## src/rtl/xs3_seg_scan.sv

```systemverilog
// xs3_seg_scan
// Takes a two-digit excess-3 word over a valid/ready handshake and validates
// both codes. Valid words are shown on a two-digit seven-segment display, with
// the units and tens digits lit in turn and a zero tens digit blanked. A word
// with an invalid code shows dashes on both digits and raises err.
module xs3_seg_scan #(
    parameter int REFRESH_DIV = 16
) (
    input  logic       clk,
    input  logic       rst_n,
    input  logic       in_valid,
    output logic       in_ready,
    input  logic [3:0] xs3_hi,
    input  logic [3:0] xs3_lo,
    output logic [6:0] seg,
    output logic [1:0] an,
    output logic       err
);

    localparam int CNT_W = $clog2(REFRESH_DIV);
    localparam logic [CNT_W-1:0] CNT_LAST = CNT_W'(REFRESH_DIV - 1);

    localparam logic [6:0] SEG_BLANK = 7'b0000000;
    localparam logic [6:0] SEG_DASH  = 7'b0000001;

    localparam logic [1:0] AN_NONE  = 2'b00;
    localparam logic [1:0] AN_UNITS = 2'b01;
    localparam logic [1:0] AN_TENS  = 2'b10;

    typedef enum logic [1:0] {
        IDLE,
        LOAD,
        SHOW,
        ERR
    } state_t;

    state_t           state;
    state_t           state_d;
    logic [CNT_W-1:0] cnt;
    logic [CNT_W-1:0] cnt_d;
    logic             dsel;
    logic             dsel_d;
    logic [6:0]       seg_d;
    logic [1:0]       an_d;
    logic             err_d;

    logic [3:0]       hi_q;
    logic [3:0]       lo_q;
    logic [3:0]       tens_bcd;
    logic [3:0]       units_bcd;
    logic             word_ok;
    logic             handshake;

    // A digit code is legal excess-3 only for decimal 0..9 (0011..1100).
    function automatic logic code_ok(input logic [3:0] code);
        return (code >= 4'd3) && (code <= 4'd12);
    endfunction

    // Segment pattern {a,b,c,d,e,f,g} for one BCD digit.
    function automatic logic [6:0] digit_seg(input logic [3:0] d);
        logic [6:0] p;
        case (d)
            4'd0:    p = 7'b1111110;
            4'd1:    p = 7'b0110000;
            4'd2:    p = 7'b1101101;
            4'd3:    p = 7'b1111001;
            4'd4:    p = 7'b0110011;
            4'd5:    p = 7'b1011011;
            4'd6:    p = 7'b1011111;
            4'd7:    p = 7'b1110000;
            4'd8:    p = 7'b1111111;
            4'd9:    p = 7'b1111011;
            default: p = SEG_BLANK;
        endcase
        return p;
    endfunction

    // Display image {seg, an, err} for a given mode and selected digit.
    // Dashes are never blanked; in normal mode only a zero tens digit is.
    function automatic logic [9:0] scan_image(
        input logic       show_dash,
        input logic       sel,
        input logic [3:0] tens,
        input logic [3:0] units
    );
        logic [9:0] img;
        if (show_dash) begin
            img = {SEG_DASH, (sel ? AN_TENS : AN_UNITS), 1'b1};
        end else if (!sel) begin
            img = {digit_seg(units), AN_UNITS, 1'b0};
        end else if (tens == 4'd0) begin
            img = {SEG_BLANK, AN_NONE, 1'b0};
        end else begin
            img = {digit_seg(tens), AN_TENS, 1'b0};
        end
        return img;
    endfunction

    // Upstream may only transfer while we are not busy decoding a word.
    assign in_ready  = (state != LOAD);
    assign handshake = in_valid && in_ready;

    assign tens_bcd  = hi_q - 4'd3;
    assign units_bcd = lo_q - 4'd3;
    assign word_ok   = code_ok(hi_q) && code_ok(lo_q);

    // Capture the incoming word on every accepted transfer.
    always_ff @(posedge clk or negedge rst_n) begin
        if (!rst_n) begin
            hi_q <= 4'd0;
            lo_q <= 4'd0;
        end else if (handshake) begin
            hi_q <= xs3_hi;
            lo_q <= xs3_lo;
        end
    end

    // Next-state, scan counter and registered display image.
    always_comb begin
        state_d = state;
        cnt_d   = cnt;
        dsel_d  = dsel;
        seg_d   = seg;
        an_d    = an;
        err_d   = err;

        case (state)
            IDLE: begin
                seg_d = SEG_BLANK;
                an_d  = AN_NONE;
                err_d = 1'b0;
                if (handshake) begin
                    state_d = LOAD;
                end
            end

            LOAD: begin
                cnt_d  = '0;
                dsel_d = 1'b0;
                state_d = word_ok ? SHOW : ERR;
                {seg_d, an_d, err_d} = scan_image(!word_ok, 1'b0,
                                                  tens_bcd, units_bcd);
            end

            SHOW, ERR: begin
                if (handshake) begin
                    state_d = LOAD;
                end else begin
                    if (cnt == CNT_LAST) begin
                        cnt_d  = '0;
                        dsel_d = ~dsel;
                    end else begin
                        cnt_d = cnt + CNT_W'(1);
                    end
                    {seg_d, an_d, err_d} = scan_image(state == ERR, dsel_d,
                                                      tens_bcd, units_bcd);
                end
            end

            default: begin
                state_d = IDLE;
                seg_d   = SEG_BLANK;
                an_d    = AN_NONE;
                err_d   = 1'b0;
            end
        endcase
    end

    // State, scan position and output registers.
    always_ff @(posedge clk or negedge rst_n) begin
        if (!rst_n) begin
            state <= IDLE;
            cnt   <= '0;
            dsel  <= 1'b0;
            seg   <= SEG_BLANK;
            an    <= AN_NONE;
            err   <= 1'b0;
        end else begin
            state <= state_d;
            cnt   <= cnt_d;
            dsel  <= dsel_d;
            seg   <= seg_d;
            an    <= an_d;
            err   <= err_d;
        end
    end

endmodule

```

## config.mk

```make
export PLATFORM = ihp-sg13g2
export DESIGN_NAME = xs3_seg_scan
export DESIGN_NICKNAME = d
export VERILOG_FILES = /design/src/rtl/xs3_seg_scan.sv
export SDC_FILE = /design/constraint.sdc
export NUM_CORES = 1
export LEC_CHECK = 0
export BUFFER_PORTS_ARGS = -buffer_cell sg13g2_buf_1
export CAP_MARGIN = 20
export CORE_UTILIZATION = 30
export DETAILED_ROUTE_END_ITERATION = 8
export GPL_ROUTABILITY_DRIVEN = 0
export GPL_TIMING_DRIVEN = 0
export HOLD_SLACK_MARGIN = 0.12
export PLACE_DENSITY = 0.48
export SLEW_MARGIN = 20
export SYNTH_ARGS = -nofsm -noshare
export SYNTH_HDL_FRONTEND = slang
export SYNTH_SLANG_ARGS = --single-unit
```

## constraint.sdc

```tcl
create_clock -name clk -period 1.5 [get_ports clk]
set_clock_uncertainty 0.2 [all_clocks]
set_input_delay 0 -clock clk [delete_from_list [all_inputs] [get_ports clk]]
set_output_delay 0 -clock clk [all_outputs]
set_load 0.05 [all_outputs]
```

==> impl_metrics.toml, run 1 <==
[layout]
mostFrequentLayoutCell = "buf_1"
fin_nets = 263
most-common-layout-cells = "buf_1, dfrbpq_1, a21oi_1"
drive_above_1_share_pct = 7.11
insertedDiodeCount = 0
stdcell_count = 253
area_growth_syn_to_layout_pct = 21.7

[yosys]
ys.flop_type = "dfrbpq_1"
netlist_instances = 191
yosysUniqueCellTypes = 28
yosys.area.top_type = "dfrbpq_1"
synth-seq-area-share_pct = 42.2
mappedNetlistArea_sq_mm = 0.00290
postSynthRegisterBits = 25
synth_top_cell_area_share_pct = 42.2
synth_top_cells_by_area = "dfrbpq_1, mux2_1, a21oi_1, o21ai_1, nand2_1"
yosys_warnings = 1
syn-num-nets = 202
synth_area_per_cell_sq_um = 15.2

[die]
placement_row_count = 25
core_region_area_sq_mm = 0.00925
dieHeight_microns = 133
fp.dieW_microns = 133
tapcell.inserted = 0
floorplan.io_pins = 22
start_util_pct = 31.4
fp.dieArea_sq_mm = 0.0178

[sta]
clock.fmax_mhz = 715
least_margin_pin_slew_ns = 0.381
pins_over_their_fanout_limit = 0
setup_slack_ns = 0.102
fin_crit_sh_pct = 93.2
finalWorstPathRequiredPeriod_ns = 1.40
final_report_max_slew_violation_count = 0
report.final.setup_viol = 0
max_slew_margin_pct = 84.8
rsz0062_at_grt = "no"
report.final.hold_viol_count = 0

[power_and_ir_drop]
leakagePower_nw = 373
switching_share_pct = 35.6
power.net_switching_mw = 1.06
power.share.sequential_pct = 45.1
tot_pwr_mw = 2.97
max-vdd-ir-drop_mv = 5.79
power_frac_comb_pct = 45.1
power.density_cell_area_mw_per_mm2 = 841
intPower_mw = 1.91
power_frac_clock_pct = 9.8

[global_routing]
antenna_found_initial = 0
grt_max_degree = 9
groute.layer.metal3.usage_pct = 8.34
gr-total-overflow = 0
grt.total_usage_pct = 5.15
grt_util_metal4_pct = 0.132
grt_pass1_vias = 1642
grt_first_pass_wirelength_mm = 10.2
use_metal2_pct = 12.6
gr-max-usage-layer = "Metal2"

[cts]
worst_skew_pair.late_latency_ns = 0.20
tritoncts_buffers = 5
clockBufferDepth = 2
cts_root_buf = "buf_4"
path_clk_slew_ns = 0.05
cts_tree = "built"
numClockSinks = 25
clock_tree.htree_level_count = 2

[setup_path]
critPathCaptureType = "register"
critPathRequiredTime_ns = 1.39
critical_path.slowest_cell = "xnor2_1"
cp-start-kind = "register"
path_cells = "nand4_1 > xnor2_1 > a22oi_1 > nor3_2 > a21o_1"
worstPathMaxFanout = 5
critical-path-max-stage-delay_ns = 0.27
critical_path_arrival_ns = 1.29
crit_type = "register to register"

[drt]
detail-route-antenna-nets = 0
detailedRoute.firstIterationViolations = 58
route.detailed.wl_per_inst_microns = 24.2
post_drt_via_cell_ratio = 6.18
route.vias.total = 1563
post-route-drc-count = 0
postRouteWirelength_mm = 6.13
drtPass1Iterations = 4

[min_path]
min_delay_path_class = "register to register"

[placement]
dp_hpwl_mm = 4.66
placedCellCount = 227
post-place-ws_ns = 0.0334
buffer_ports.inserted = 20

[status]
outcome = "completed"

[run]
drv_cap = 0
## metrics by stage
stage | area (sq um) | hold slack (ns) | util [%] | TNS [ns]
2_1_floorplan | 2900 | -0.103 | - | 0
6_report | 3530 | 0.123 | 38.2 | 0
5_1_grt | 3530 | 0.135 | 38.2 | 0
4_1_cts | 3500 | 0.129 | 37.8 | 0
3_3_place_gp | 3050 | -0.0111 | 32.9 | -0.0155
3_5_place_dp | 3160 | -0.00901 | 34.2 | 0
## synth_stat cells, drive strengths merged (2+ instances only)
master	count
a221oi	6
a21o	7
nor2b	11
nand2b	7
dfrbpq	25
mux2	10
inv	10
a21oi	17
nand4	3
xnor2	3
o21ai	15
a22oi	10
nand3	12
nor2	10
nand3b	4
nor3	2
buf	12
and2	8
nand2	15
## critical path, delay by kind of cell (launching register included)
kind,cells,cell delay [ns]
and+or+nand+nor,2,0.31
AOI/OAI and AO/OA,2,0.28
xor gates and xnor gates,1,0.27
DFF,1,0.23
## layout make-up
type                       count  area (sq um)
timing repair buffer          54           537
buffer                        12           136
clock buffer                   5          72.6
clock inverter                 3          16.3
multi-input combinational    144          1490
inverter                      10          54.4
sequential                    25          1220
fill                         609          5720
## power by group through the flow
stage	Clock (mW)	Sequential (mW)	Combinational, mW
finish	0.291	1.34	1.34
global route	0.325	1.36	1.49
detailed placement	0	1.36	1.26
floorplan	0	1.50	0.779
CTS	0.299	1.34	1.33
global placement	0	1.35	1.23
## kinds of logic (layout without fill, tap and decap cells)
logic type                Yosys count  count (layout)  share of synthesized area, %
and+or+nand+nor                    75              75                          23.1
buffers and inverters              22              84                          6.57
DFF                                25              25                          42.2
xor gates and xnor gates            4               4                          2.00
muxes                              10              10                          6.25
AOI/OAI and AO/OA                  55              55                          19.8
## registers in the layout, indices dropped and copies added (netlist names)
name,cells
an,2
seg,7
err,1
state,2
dsel,1
hi_q,4
lo_q,4
cnt,4
## layer usage
metal | routed length (microns) | share of wire (%)
Metal5 | 0 | 0
Metal4 | 176 | 2.9
Metal3 | 2820 | 46
Metal2 | 3130 | 51
## path summary, 6_finish.rpt
| path | startpoint | end | slack [ns] | cells past startpoint |
|---|---|---|---|---|
| max | cnt[0] | seg[3] | 0.10 | 5 |
| min | err | err | 0.12 | 1 |
| max reg2reg | cnt[0] | seg[3] | 0.10 | 5 |
| min reg2reg | err | err | 0.12 | 1 |
| max in group asynchronous | rst_n | lo_q[0] | 0.48 | 4 |
| min in group asynchronous | rst_n | seg[6] | 0.32 | 3 |
## what timing repair did
action | 4_1_cts | 5_1_grt
setup buffers | 0 | 3
hold buffers | 15 | 0
endpoints found under the hold margin | 18 | 0
resized for setup | 0 | 6
setup endpoints to repair | 0 | 6
Power figures use the tool's default switching activity.
==> run 2: changes to the inputs <==
ABC_AREA = 1   (was unset)
==> impl_metrics.toml, run 2 <==
[status]
outcome = "completed"

[global_routing]
gr-total-overflow = 0
antenna_found_initial = 0
grt_first_pass_wirelength_mm = 8.04
grt_pass1_vias = 1469
grt.total_usage_pct = 4.48
grt_max_degree = 9

[yosys]
ys.flop_type = "dfrbpq_1"
synth_top_cell_area_share_pct = 47.3
syn-num-nets = 198
yosysUniqueCellTypes = 23
synth_top_cells_by_area = "dfrbpq_1, nand2_1, a21oi_1, nor2_1, nand2_2"
postSynthRegisterBits = 25
synth_commonest_cells = "nand2_1, nor2_1, a21oi_1, dfrbpq_1, inv_1"
yosys_warnings = 1
most_repeated_cell_in_the_gate_level_netlist_after_synthesis = "nand2_1"
mappedNetlistArea_sq_mm = 0.00259
synth-seq-area-share_pct = 47.3
netlist_instances = 187
synth_area_per_cell_sq_um = 13.8
yosys.area.top_type = "dfrbpq_1"

[cts]
cts_tree = "built"
cts_root_buf = "buf_4"
clockBufferDepth = 2
clock_tree.htree_level_count = 2
worst_skew_pair.late_latency_ns = 0.20
post_cts.repair.setup_buffers = 0
tritoncts_buffers = 5
path_clk_slew_ns = 0.05
numClockSinks = 25

[layout]
ff_latch_area_sq_mm = 0.00123
largest_register_ffs = 7
most-common-layout-cells = "nand2_1, buf_1, nor2_1, a21oi_1"
area_growth_syn_to_layout_pct = 26.6
num-fill-cells = 568
top_register = "seg"
multiInputGateArea_sq_mm = 0.00120
final_util_pct = 39.0
drive_above_1_share_pct = 14.2
insertedDiodeCount = 0
fin_nets = 257
mostFrequentLayoutCell = "nand2_1"

[min_path]
hold_path_depth = 2
min_delay_path_class = "register to register"

[drt]
post-route-drc-count = 0
route.vias.total = 1302
route.detailed.wl_per_inst_microns = 19.3
detailedRoute.firstIterationViolations = 45
post_drt_via_cell_ratio = 5.27
detail-route-antenna-nets = 0
drtPass1Iterations = 4
postRouteWirelength_mm = 4.77

[sta]
clock.fmax_mhz = 739
report.final.setup_viol = 0
fin_crit_sh_pct = 90.2
pins_over_their_fanout_limit = 0
max_slew_margin_pct = 90.2
final_report_max_slew_violation_count = 0
final.setup.tns_ns = 0
rsz0062_at_grt = "no"
report.final.hold_viol_count = 0
least_margin_pin_slew_ns = 0.247
finalWorstPathRequiredPeriod_ns = 1.35

[setup_path]
path_cells = "inv_2 > nor2_2 > inv_1 > nand2_2 > mux2_1 > dlygate4sd3_1"
timing.reg2reg.worst_path_depth = 6
critPathRequiredTime_ns = 1.39
critPathCaptureType = "register"
worstPathMaxFanout = 6
critical_path.slowest_cell = "dlygate4sd3_1"
cp-start-kind = "register"
crit_type = "register to register"
critical-path-max-stage-delay_ns = 0.37
critical_path_arrival_ns = 1.24

[die]
start_util_pct = 30.8
dieHeight_microns = 128
fp.dieW_microns = 128
core_region_area_sq_mm = 0.00840
placement_row_count = 24
fp.dieArea_sq_mm = 0.0164
tapcell.inserted = 0
floorplan.io_pins = 22

[placement]
buffer_ports.inserted = 21
dp_hpwl_mm = 3.72

[run]
drv_cap = 0

[power_and_ir_drop]
max-vdd-ir-drop_mv = 5.63
power.density_cell_area_mw_per_mm2 = 968
leakagePower_nw = 332
[run 2: changes by cell type in the layout (fill, tap and decap cells not counted), sizes merged, moves of 9 or more]
cell         before  now
dlygate4sd3      15   24
buf              56   35
a22oi            10    0
mux2             10    1
nor2             10   28
inv              13   27
nand2            15   49
[run 2: timing repair]
action,CTS,global route
hold buffers,24,0
resized for setup,0,2
endpoints found under the hold margin,31,0
setup endpoints to repair,0,6
[run 2: through the flow]
stage	hold slack (ns)	instance area [sq um]	cells	total power, mW	setup slack, ns
finish	0.118	3280	247	3.17	0.147
global route	0.145	3280	247	3.44	0.0450
CTS	0.121	3270	247	3.19	0.0192
detailed placement	-0.0234	2790	215	2.74	0.176
global placement	-0.0247	2740	208	2.74	0.303
floorplan	-0.103	2590	187	2.44	0.318
[run 2: power breakdown]
group          switching, mW  total [mW]  internal [mW]
registers              0.142        1.45           1.31
clock network          0.148       0.278          0.129
logic                  0.889        1.44          0.552
[run 2: cell families after synthesis]
| family | Yosys count | share of synthesized area, % |
|---|---|---|
| simple gates | 98 | 31.6 |
| mux | 1 | 0.701 |
| compound gates | 35 | 12.8 |
| flops | 25 | 47.3 |
| buf+inv | 26 | 6.52 |
| xor+xnor | 2 | 1.12 |
[run 2: final cells by class]
type / instances / area share [%]
clock inverter: 3 / 0.498
sequential: 25 / 37.4
clock buffer: 5 / 2.21
multi-input combinational: 136 / 36.6
timing repair buffer: 52 / 18.2
buffer: 2 / 0.498
inverter: 24 / 4.65
[run 2: worst paths after layout]
path                       slack (ns)      from        to
min in group asynchronous        0.39     rst_n    seg[5]
hold / removal                   0.12    seg[1]    seg[1]
setup reg to reg                 0.15  state[0]   lo_q[0]
max in group asynchronous        0.56     rst_n  state[1]
hold reg to reg                  0.12    seg[1]    seg[1]
setup / recovery                 0.15  state[0]   lo_q[0]
[run 2: worst max-delay path: cells and delay by family, from the launching register on]
family / cells / cell delay, ns
buffers and inverters: 3 / 0.49
flip-flops: 1 / 0.23
multiplexers: 1 / 0.17
AND/OR/NAND/NOR: 2 / 0.15
[run 2: layer usage]
layer	global-route usage, %	vias up	wire (microns)
Metal5	0	-	0
Metal4	0	0	45
Metal3	7.42	8	2160
Metal2	10.9	556	2570
Metal1	-	738	-
